<file path="src/rtl/vga_timing_pkg.sv">
`default_nettype none
// ============================================================================
// Module      : vga_timing_pkg
// Description : Shared vertical-state encoding and default 1024x768 timing
//               constants for the VGA line/frame timing chain.
// Revision    : 1.0 - initial release
// ============================================================================
package vga_timing_pkg;

    // Vertical timing state; UNLOCKED until the first line start is seen
    typedef enum logic [2:0] {
        UNLOCKED = 3'd0,
        V_ACT    = 3'd1,
        V_FP     = 3'd2,
        V_SY     = 3'd3,
        V_BP     = 3'd4
    } vstate_t;

    localparam int DEF_H_ACTIVE = 1024;
    localparam int DEF_H_TOTAL  = 1328;
    localparam int DEF_V_ACTIVE = 768;
    localparam int DEF_V_FRONT  = 3;
    localparam int DEF_V_SYNC   = 6;
    localparam int DEF_V_BACK   = 29;

endpackage : vga_timing_pkg
`default_nettype wire

</file>
<file path="src/rtl/rising_edge_detector.sv">
`default_nettype none
// ============================================================================
// Module      : rising_edge_detector
// Description : Registers a same-domain signal and flags its rising edge.
//               A signal already high when reset releases reads as a rise.
// Revision    : 1.0 - initial release
// ============================================================================
module rising_edge_detector (
    input  logic control_clock,
    input  logic reset_n,
    input  logic sig,
    output logic rise,
    output logic sig_q
);

    // One-cycle delayed copy of the input for edge comparison
    always_ff @(posedge control_clock or negedge reset_n) begin
        if (!reset_n) begin
            sig_q <= 1'b0;
        end else begin
            sig_q <= sig;
        end
    end

    assign rise = sig & ~sig_q;

endmodule : rising_edge_detector
`default_nettype wire

</file>
<file path="src/rtl/vga_line_frame_timer.sv">
`default_nettype none
// ============================================================================
// Module      : vga_line_frame_timer
// Description : Follows the horizontal sync waveform and produces pixel
//               position, line index, vertical sync, display enable and
//               line/frame markers, with a missing-edge lock monitor.
// Revision    : 1.0 - initial release
// ============================================================================
module vga_line_frame_timer
    import vga_timing_pkg::*;
#(
    parameter int   H_ACTIVE      = DEF_H_ACTIVE,
    parameter int   H_TOTAL       = DEF_H_TOTAL,
    parameter int   V_ACTIVE      = DEF_V_ACTIVE,
    parameter int   V_FRONT       = DEF_V_FRONT,
    parameter int   V_SYNC        = DEF_V_SYNC,
    parameter int   V_BACK        = DEF_V_BACK,
    parameter logic V_SYNC_ACTIVE = 1'b0,
    parameter int   X_WIDTH       = 11,
    parameter int   Y_WIDTH       = 10
) (
    input  logic               control_clock,
    input  logic               reset_n,
    input  logic               h_sync,
    output logic [X_WIDTH-1:0] pixel_x,
    output logic [Y_WIDTH-1:0] pixel_y,
    output logic               display_enable,
    output logic               v_sync,
    output logic               line_start,
    output logic               frame_start,
    output logic               locked
);

    localparam logic [X_WIDTH-1:0] X_LAST    = X_WIDTH'(H_TOTAL - 1);
    localparam logic [X_WIDTH-1:0] X_ACT_END = X_WIDTH'(H_ACTIVE);
    localparam logic [Y_WIDTH-1:0] Y_ACT_LST = Y_WIDTH'(V_ACTIVE - 1);
    localparam logic [Y_WIDTH-1:0] Y_FP_LST  = Y_WIDTH'(V_FRONT - 1);
    localparam logic [Y_WIDTH-1:0] Y_SY_LST  = Y_WIDTH'(V_SYNC - 1);
    localparam logic [Y_WIDTH-1:0] Y_BP_LST  = Y_WIDTH'(V_BACK - 1);

    vstate_t            state;
    vstate_t            nxt_state;
    logic [X_WIDTH-1:0] nxt_x;
    logic [Y_WIDTH-1:0] nxt_y;
    logic [Y_WIDTH-1:0] last_y;
    logic               nxt_locked;
    logic               nxt_frame;
    logic               rise;
    logic               h_sync_q;

    rising_edge_detector u_hsync_edge (
        .control_clock (control_clock),
        .reset_n       (reset_n),
        .sig           (h_sync),
        .rise          (rise),
        .sig_q         (h_sync_q)
    );

    // Last line index of the current vertical state
    always_comb begin
        last_y = '0;
        case (state)
            V_ACT:   last_y = Y_ACT_LST;
            V_FP:    last_y = Y_FP_LST;
            V_SY:    last_y = Y_SY_LST;
            V_BP:    last_y = Y_BP_LST;
            default: last_y = '0;
        endcase
    end

    // Next-state, counters and lock: a rise always wins over a timeout
    always_comb begin
        nxt_state  = state;
        nxt_x      = pixel_x;
        nxt_y      = pixel_y;
        nxt_locked = locked;
        nxt_frame  = 1'b0;
        if (rise) begin
            nxt_x = '0;
            if (state == UNLOCKED) begin
                nxt_state  = V_ACT;
                nxt_y      = '0;
                nxt_locked = 1'b1;
                nxt_frame  = 1'b1;
            end else if (pixel_y == last_y) begin
                nxt_y = '0;
                case (state)
                    V_ACT:   nxt_state = V_FP;
                    V_FP:    nxt_state = V_SY;
                    V_SY:    nxt_state = V_BP;
                    V_BP: begin
                        nxt_state = V_ACT;
                        nxt_frame = 1'b1;
                    end
                    default: nxt_state = UNLOCKED;
                endcase
            end else begin
                nxt_y = pixel_y + 1'b1;
            end
        end else if (pixel_x < X_LAST) begin
            nxt_x = pixel_x + 1'b1;
        end else begin
            // Line overran its expected length without an edge
            nxt_state  = UNLOCKED;
            nxt_locked = 1'b0;
            nxt_y      = '0;
        end
    end

    // State and registered outputs, all aligned with pixel_x
    always_ff @(posedge control_clock or negedge reset_n) begin
        if (!reset_n) begin
            state          <= UNLOCKED;
            pixel_x        <= '0;
            pixel_y        <= '0;
            locked         <= 1'b0;
            line_start     <= 1'b0;
            frame_start    <= 1'b0;
            v_sync         <= ~V_SYNC_ACTIVE;
            display_enable <= 1'b0;
        end else begin
            state          <= nxt_state;
            pixel_x        <= nxt_x;
            pixel_y        <= nxt_y;
            locked         <= nxt_locked;
            line_start     <= rise;
            frame_start    <= nxt_frame;
            v_sync         <= (nxt_state == V_SY) ? V_SYNC_ACTIVE : ~V_SYNC_ACTIVE;
            display_enable <= nxt_locked && (nxt_state == V_ACT) && (nxt_x < X_ACT_END);
        end
    end

endmodule : vga_line_frame_timer
`default_nettype wire

</file>
<file path="config.mk">
export PLATFORM = asap7
export DESIGN_NAME = vga_line_frame_timer
export DESIGN_NICKNAME = d
export VERILOG_FILES = /design/src/rtl/vga_timing_pkg.sv /design/src/rtl/rising_edge_detector.sv /design/src/rtl/vga_line_frame_timer.sv
export SDC_FILE = /design/constraint.sdc
export NUM_CORES = 1
export LEC_CHECK = 0
export ABC_AREA = 1
export CAP_MARGIN = 10
export CORE_UTILIZATION = 60
export CORNER = TC
export CTS_BUF_LIST = BUFx8_ASAP7_75t_R
export CTS_CLUSTER_DIAMETER = 40
export DETAILED_ROUTE_END_ITERATION = 10
export DONT_BUFFER_PORTS = 1
export PLACE_DENSITY = 0.85
export RECOVER_POWER = 50
export SLEW_MARGIN = 10
export SYNTH_ARGS = -nofsm -noshare
export SYNTH_HDL_FRONTEND = slang
export SYNTH_SLANG_ARGS = --single-unit
</file>
<file path="constraint.sdc">
# times in ps, capacitances in fF
create_clock -name control_clock -period 400 [get_ports control_clock]
set_input_delay 60 -clock control_clock [delete_from_list [all_inputs] [get_ports control_clock]]
set_output_delay 60 -clock control_clock [all_outputs]
set_load 5 [all_outputs]
</file>
---- Yosys cells after proc, flatten, opt, wreduce, memory -nomap -nowiden ----
Index checks and enable logic that the tools add are counted.
operators by class
  eq/ne operators ......................... 8
  reductions and logical operators ........ 3
  multipliers ............................. 0
  divide/modulo/power cells ............... 0
  $lt $le $gt $ge ......................... 2
  multiplexer cells ....................... 20
  add/subtract/negate cells ............... 2
  shifts and indexed selects .............. 0
  bitwise operators ....................... 2
operators with widths
  kind                   number
  $mux 10                4
  $pmux 10 s4            1
  $lt 11x11->1 const B   2
  $mux 11                2
  $mux 3                 4
  $pmux 3 s4             1
  $add 11x1->11 const B  1
  $add 10x1->10 const B  1
  $eq 10x10->1           1
  $eq 3x2->1 const B     3
  $mux 1                 8
  $eq 3x1->1 const B     2
  $eq 3x3->1 const B     1
  $logic_not 3->1        1
  $logic_and 1x1->1      2
  $ne 2x2->1 const B     1
  $and 1x1->1            1
  $not 1->1              1
storage, ports and cells
  RAM bits ................................ 0
  word-level logic and storage cells ...... 46
  ROM bits ................................ 0
  latch bits .............................. 0
  output and inout port bits .............. 26
  memories kept ........................... 0
  input port bits ......................... 3
  register bits after elaboration ......... 30

---- Depth between registers and ports, before layout ----
Gate-level depths: netlist of the first run.
  word-level depth ........................ 9
  gate-level depth with buffers ........... 13

---- Cells and area by module ----
A second synthesis of the first run with hierarchy kept.
second synthesis, totals
  cell total of the unflattened synthesis .. 205
  area total of the unflattened synthesis .. 29.291 um^2
by module, submodules not included
  module                area each (um^2)  cells each  seq. area each (um^2)  times used
  vga_line_frame_timer  28.679            201         10.993                 1
  rising_edge_detector  0.612             4           0.379                  1

---- Worst setup path before layout of the first run ----
No wires, ideal clock.
  path kind ............................... reg2reg
  from .................................... reg state[0]
  to ...................................... reg pixel_y[0]
  period minus slack after synthesis ...... 335.8 ps
  cell stages (with the launch flop) ...... 12
  required time ........................... 381.5 ps
  slack ................................... 64.2 ps
  library setup time ...................... 18.5 ps
  data arrival time ....................... 317.3 ps
  path buffers ............................ 1
  cells stage by stage .................... DFFASRHQNx1 -> INVx6 -> NAND3x2 -> NAND2x2 -> AND2x4 -> NOR2x2 -> INVx4 -> NOR2x2 -> OR3x1 -> BUFx6f -> NAND2x2 -> AND2x4
between the ends
  longest elaborated chain between the ends .. 6
  elaborated cells between the ends (all ways) .. 10
RTL lines
  element                                   RTL line                     RTL
  start, declared                           vga_line_frame_timer.sv:41   vstate_t state;
  start signal, assigned                    vga_line_frame_timer.sv:122  state <= nxt_state;
  $eq 3x3->1, or another cell as far along  vga_line_frame_timer.sv:62   case (state)
  $pmux 10 s4                               vga_line_frame_timer.sv:62
  $eq 10x10->1                              vga_line_frame_timer.sv:85   end else if (pixel_y == last_y) begin
  $mux 10                                   vga_line_frame_timer.sv:85
  $mux 10 (*)                               vga_line_frame_timer.sv:80   if (state == UNLOCKED) begin
  $mux 10 (*)                               vga_line_frame_timer.sv:78   if (rise) begin
  end signal, assigned                      vga_line_frame_timer.sv:124  pixel_y <= nxt_y;
  end, declared                             vga_line_frame_timer.sv:26   output logic [Y_WIDTH-1:0] pixel_y,
Every way passes the cells marked *; elsewhere a longest branch is shown, timed or not.
A chain may end at the register's enable or synchronous reset.

---- Worst setup path after layout of the first run ----
  from .................................... reg state[0]
  to ...................................... reg pixel_y[9]
Same word-level chain as after synthesis.

==> results.txt, run 1 <==
IO Port Bufs - 0
Crit path DAT - 381 ps
Global placement routability congestion - 0.495
CP Max Fanout - 9
Worst Skew - 2.23 ps
MaxCap Viol Count - 0
Hold path startpoint - h_sync
P_leak - 22.1 nW
Final Critical Period - 356 ps
Syn Inst Count - 202
FF-to-FF path depth - 10
Bufs on Longest Clock Path - 2
Total chip power - 310 µW
1st-iter DRT viols - 56
Die area - 80.3 µm²
R2r setup slk - 44 ps
Number of diodes - 0
Yosys reg bits - 30
Fin nets - 242
ANT nets after route - 0
Post-CTS Resized - 0
H-tree Lvls - 2
Cell Area, Placed - 31.4 µm²
Share of cells above drive strength 1 - 21.3%
Post-Route WL - 450 µm
Vias - 1807
Max_slew headroom - 58.0%
Core Box Area - 46.7 µm²
Total gr overflow - 0
Rows - 25
Initial core utilization - 62.3%
Final hold vios - 0
Register area share after synthesis - 39.1%
Startpoint types - register
Number of buffers created by CTS - 5
Peak VDD IR - 0.00252 V
Clk slew on worst S/H paths - 13 ps
Reg2reg end - pixel_y[9]
CTS Root Cell - BUFx8
DR vias/cell - 6.23
Post-route setup TNS - 0 ps
Post-DP HPWL - 355 µm
Yosys warns - 1
Outcome - complete, no violations
F_max - 2.81 GHz
Clock sink total - 30
Power per Cell Area - 9500 nW/µm²
First-pass GRT wire length - 776 µm
Fin crit share - 88.9%
Post-CTS setup buffer count - 0
Max-slew violations - 0
Width of the die - 8.96 µm
Initial DRT Pass Iterations - 2
Syn Area/Cell - 0.144 µm²
Crit path kind - reg -> reg
CTS tree - built
Worst Path Required - 426 ps
Least-Margin Pin Slew - 134 ps
GR Util All Layers - 7.80%
Synth unique cells - 29
RSZ-0062 raised after global routing - no
Largest net degree at the start of global routing - 31
Vias in the first global route - 1719
Cell area after synthesis - 29.1 µm²
Routed wire per std cell - 1.55 µm
Reg2reg start - state[0]
Die H - 8.96 µm
Worst Hold End - u_hsync_edge.sig_q
Hold path depth - 1
Setup Viol. Count Final - 0
Worst Hold Class - in -> reg
I/O pins - 29
Synth-to-Final Area Change - 12.2%
Critical Path End Type - register
Fillers - 256
Drt drc - 0
Worst skew pair latency - 47 ps
Final instance area - 32.6 µm²
## synth_stat cells
master	n	share of area, %
AO21x1	5	1.5
XOR2x2	9	5.0
AND2x4	2	1.0
NAND3x1	8	4.4
BUFx6f	2	1.0
OAI22x1	8	4.0
DFFASRHQNx1	30	39
NAND3x2	2	2.0
OR3x1	1	0.30
TIEHIx1	1	0.15
AND2x2	7	2.1
INVx6	1	0.40
AO32x1	9	3.6
NOR2x1	17	5.1
INVx1	33	5.0
INVx8	1	0.50
NAND2x1	18	5.4
NAND2x2	8	4.0
AOI21x1	9	3.6
INVx2	4	0.80
AND4x2	1	0.40
BUFx12f	1	0.90
OAI21x1	9	3.6
INVx3	1	0.25
NOR2x2	3	1.5
BUFx2	2	0.50
AND3x1	6	1.8
INVx4	1	0.30
NOR3x1	3	1.7
## worst max-delay path: stages, from the launching register on
cell and delay, ps:
DFFASRHQNx1 97, INVx6 27, NAND3x2 23, NAND2x2 26, AND2x4 24, NOR2x2 16, INVx4 12, NOR2x2 15
OR3x1 38, BUFx3 35, OAI22x1 16
## how the worst max path moves through the flow
| stage | from | to | slack (ps) | cells past startpoint |
|---|---|---|---|---|
| floorplan | state[0] | pixel_y[0] | 64 | 11 |
| global placement | state[0] | pixel_y[9] | 48 | 10 |
| detailed placement | state[0] | pixel_y[9] | 44 | 10 |
| CTS | state[0] | pixel_y[2] | 46 | 10 |
| global route | state[0] | pixel_y[9] | 33 | 10 |
| finish | state[0] | pixel_y[9] | 44 | 10 |
## state kept, by name (all words and copies together), names as in the netlist
signal,flops
u_hsync_edge.sig_q,1
line_start,1
pixel_x,11
frame_start,1
display_enable,1
locked,1
v_sync,1
state,3
pixel_y,10
## kinds of logic (layout without fill, tap and decap cells)
kind of cell,count (synthesis),in the layout,synth area share [%]
AOI/OAI and AO/OA,40,40,16.4
xor gates and xnor gates,9,9,4.97
buffers and inverters,46,55,9.63
DFF,30,30,39.1
other,1,30,0.151
and+or+nand+nor,76,76,29.8
## cell type report
| type | instances | area [µm²] | area share (%) |
|---|---|---|---|
| inverters | 41 | 2.08 | 6.40 |
| multi-input cells | 125 | 14.8 | 45.5 |
| tie cells | 30 | 1.31 | 4.03 |
| well taps | 50 | 1.46 | 4.47 |
| flip-flops and latches | 30 | 11.4 | 34.9 |
| clock buffers | 5 | 0.875 | 2.68 |
| repair buffers | 6 | 0.496 | 1.52 |
| clock inverters | 3 | 0.160 | 0.492 |
## metal layers
metal	track usage [%]	wire, µm	up-vias
M7	0	0	-
M6	0	0	0
M5	2.69	22	0
M4	2.99	45	26
M3	15.6	221	101
M2	16.9	160	991
M1	-	-	689
## report_power, final
part	switching, mW	leakage, nW	internal, mW	total [mW]
logic	0.0953	16.1	0.0468	0.142
clock network	0.0312	1.32	0.0442	0.0754
registers	0.0153	4.65	0.0770	0.0923
total	0.142	22.1	0.168	0.310
## cells in the final DEF, fill, tap and decap left out, types with 4 or more instances in the layout
cell / Yosys / layout
BUFx3: 0 / 4
AOI21x1: 9 / 9
NAND3x1: 8 / 8
DFFASRHQNx1: 30 / 30
INVx1: 33 / 36
XOR2x2: 9 / 9
AO21x1: 5 / 5
AND2x2: 7 / 7
OAI21x1: 9 / 9
OAI22x1: 8 / 8
BUFx8: 0 / 5
NAND2x1: 18 / 18
TIEHIx1: 1 / 30
AO32x1: 9 / 9
NAND2x2: 8 / 8
NOR2x1: 17 / 17
AND3x1: 6 / 6
## per-stage QoR
step	util (%)	hold slack, ps	cells	setup WS [ps]
final	69.9	15.3	290	44.5
after floorplan	-	33.3	231	64.2
after detailed placement	67.4	39.7	280	44.0
after global routing	69.9	13.4	290	33.3
after global placement	67.4	39.6	280	47.8
after CTS	69.9	14.8	290	45.7
## timing repair
item / CTS / global route
endpoints found under the setup margin: 0 / 0
hold buffers: 2 / 0
endpoints found under the hold margin: 31 / 0
Power figures use the tool's default switching activity.
==> run 2, diff against run 1 <==
--- a/config.mk
+++ b/config.mk
@@ -7,9 +7,8 @@
 export LEC_CHECK = 0
 export ABC_AREA = 1
 export CAP_MARGIN = 10
-export CORE_UTILIZATION = 60
+export CORE_UTILIZATION = 57
 export CORNER = TC
-export CTS_BUF_LIST = BUFx8_ASAP7_75t_R
 export CTS_CLUSTER_DIAMETER = 40
 export DETAILED_ROUTE_END_ITERATION = 10
 export DONT_BUFFER_PORTS = 1
==> constraint.sdc (replaced) <==
# times in ps, capacitances in fF
create_clock -name control_clock -period 310 [get_ports control_clock]
set_input_delay 46.5 -clock control_clock [delete_from_list [all_inputs] [get_ports control_clock]]
set_output_delay 46.5 -clock control_clock [all_outputs]
set_load 5 [all_outputs]
==> results.txt, run 2 (synthesis results as in run 1) <==
Outcome - finished, violations left
Failing checks - setup timing
Finished Core Util - 71.7%
1st-iter DRT viols - 10
Reg power frac - 26.7%
Fin nets - 273
Bufs on Longest Clock Path - 2
Synth-to-Final Area Change - 22.5%
Global placement routability congestion - 0.509
First-pass GRT wire length - 808 µm
Commonest non-fill, non-tap cell in the layout - INVx1
Fin crit share - 101%
Register area - 11.4 µm²
F_max - 3.18 GHz
Width of the die - 9.14 µm
Largest regs - pixel_x x11, pixel_y x10, state x3
Max-slew violations - 0
DR vias/cell - 6.04
Clk network pwr share - 19.5%
Area of the multi-input gates - 14.9 µm²
Clock sink total - 30
Core Box Area - 49.7 µm²
Clk slew on worst S/H paths - 31 ps
MaxCap Viol Count - 0
Pint - 230 µW
Crit path DAT - 345 ps
Biggest register - pixel_x
CTS tree - built
Post-DP HPWL - 381 µm
P_leak - 28.1 nW
Switching power - 194 µW
Critical Path End Type - register
Worst Hold Class - in -> reg
Total length of routed M4 wires - 47 µm
Worst skew pair latency - 51 ps
Vias - 1952
Crit path kind - reg -> reg
Startpoint types - register
Final Critical Period - 314 ps
Peak VDD IR - 0.00350 V
FF-to-FF path depth - 11
Switch share - 45.7%
Share of cells above drive strength 1 - 32.1%
Routed wire per std cell - 1.50 µm
Drt drc - 0
Number of diodes - 0
Die area - 83.5 µm²
Worst setup margin - -4.16 ps
Power per Cell Area - 11900 nW/µm²
IO Port Bufs - 0
Fillers - 271
Max reg flops - 11
Total gr overflow - 0
Initial core utilization - 58.5%
Placed Cells - 306
WL M3 - 254 µm
Setup Viol. Count Final - 8
GR Util All Layers - 7.38%
Hold path depth - 1
Largest net degree at the start of global routing - 31
CTS Root Cell - BUFx2
Final hold vios - 0
Pre-CTS WS - -2.34 ps
WL M2 - 166 µm
CP Max Fanout - 5
I/O pins - 29
Max_slew headroom - 58.2%
Logic gate share of total power - 53.8%
H-tree Lvls - 2
Initial DRT Pass Iterations - 3
Worst Skew - 4.41 ps
Number of buffers created by CTS - 5
Most frequent cells in the layout - 33 x INVx1, 30 x DFFASRHQNx1, 30 x TIEHIx1, 28 x BUFx3, 18 x NAND2x1
ANT nets after route - 0
RSZ-0062 raised after global routing - yes
Die H - 9.14 µm
Worst Path Required - 341 ps
Post-Route WL - 486 µm
Count of non-filler cells in the finished layout - 323
Rows - 26
Vias in the first global route - 1850
Least-Margin Pin Slew - 134 ps
[run 2: final timing paths]
check,slack [ps],to,start
setup / recovery,-4,pixel_y[9],state[0]
hold / removal,6,line_start,h_sync
setup reg to reg,-4,pixel_y[9],state[0]
hold reg to reg,64,pixel_x[10],pixel_x[10]
max in group asynchronous,236,v_sync,reset_n
min in group asynchronous,14,line_start,reset_n
[run 2: power by group through the flow]
stage                     Clock [mW]  Sequential [mW]  Combinational (mW)
after floorplan                    0            0.122               0.167
after global placement             0            0.116               0.216
after detailed placement           0            0.116               0.219
after CTS                     0.0839            0.113               0.222
after global routing          0.0874            0.115               0.239
final                         0.0829            0.113               0.228
[run 2: routing by layer]
| layer | vias to the layer above | share of wire (%) | global-route usage, % |
|---|---|---|---|
| M6 | 0 | 0 | 0 |
| M3 | 127 | 52 | 15.8 |
| M7 | - | 0 | 0 |
| M5 | 0 | 3.9 | 2.10 |
| M4 | 29 | 9.7 | 2.44 |
| M2 | 1046 | 34 | 15.3 |
| M1 | 750 | - | - |
[run 2: final cells by class]
class | instances | share of cell area, %
inverter | 41 | 5.90
tie | 30 | 3.69
timing repair buffer | 37 | 9.95
sequential | 30 | 32.0
tap | 52 | 4.26
clock inverter | 1 | 0.246
clock buffer | 7 | 2.09
multi-input combinational | 125 | 41.9
[run 2: worst max-delay path, cell delays in order, from the launching register on]
cell and delay, ps:
DFFASRHQNx1 64, BUFx6f 25, INVx6 11, NAND2x2 14
OAI21x1 16, NOR2x1 16, NOR2x1 23, NAND3x2 27
NOR2x2 13, OR3x2 42, BUFx6f 25, OAI22x1 13
[run 2: through the flow]
stage	hold slack (ps)	power [mW]	instance area (µm²)	setup TNS [ps]
CTS	3.76	0.419	35.0	0
global route	1.68	0.441	35.6	-152
finish	5.63	0.424	35.6	-20.9
global placement	22.9	0.332	33.9	0
floorplan	19.8	0.289	30.3	-157
detailed placement	22.8	0.335	33.9	-12.4
[run 2: what timing repair did]
action	in CTS	in global routing
hold buffers	3	0
endpoints found under the setup margin	9	13
endpoints found under the hold margin	31	0
pin swaps	0	6
setup buffers	1	5
gates resized for setup	1	1
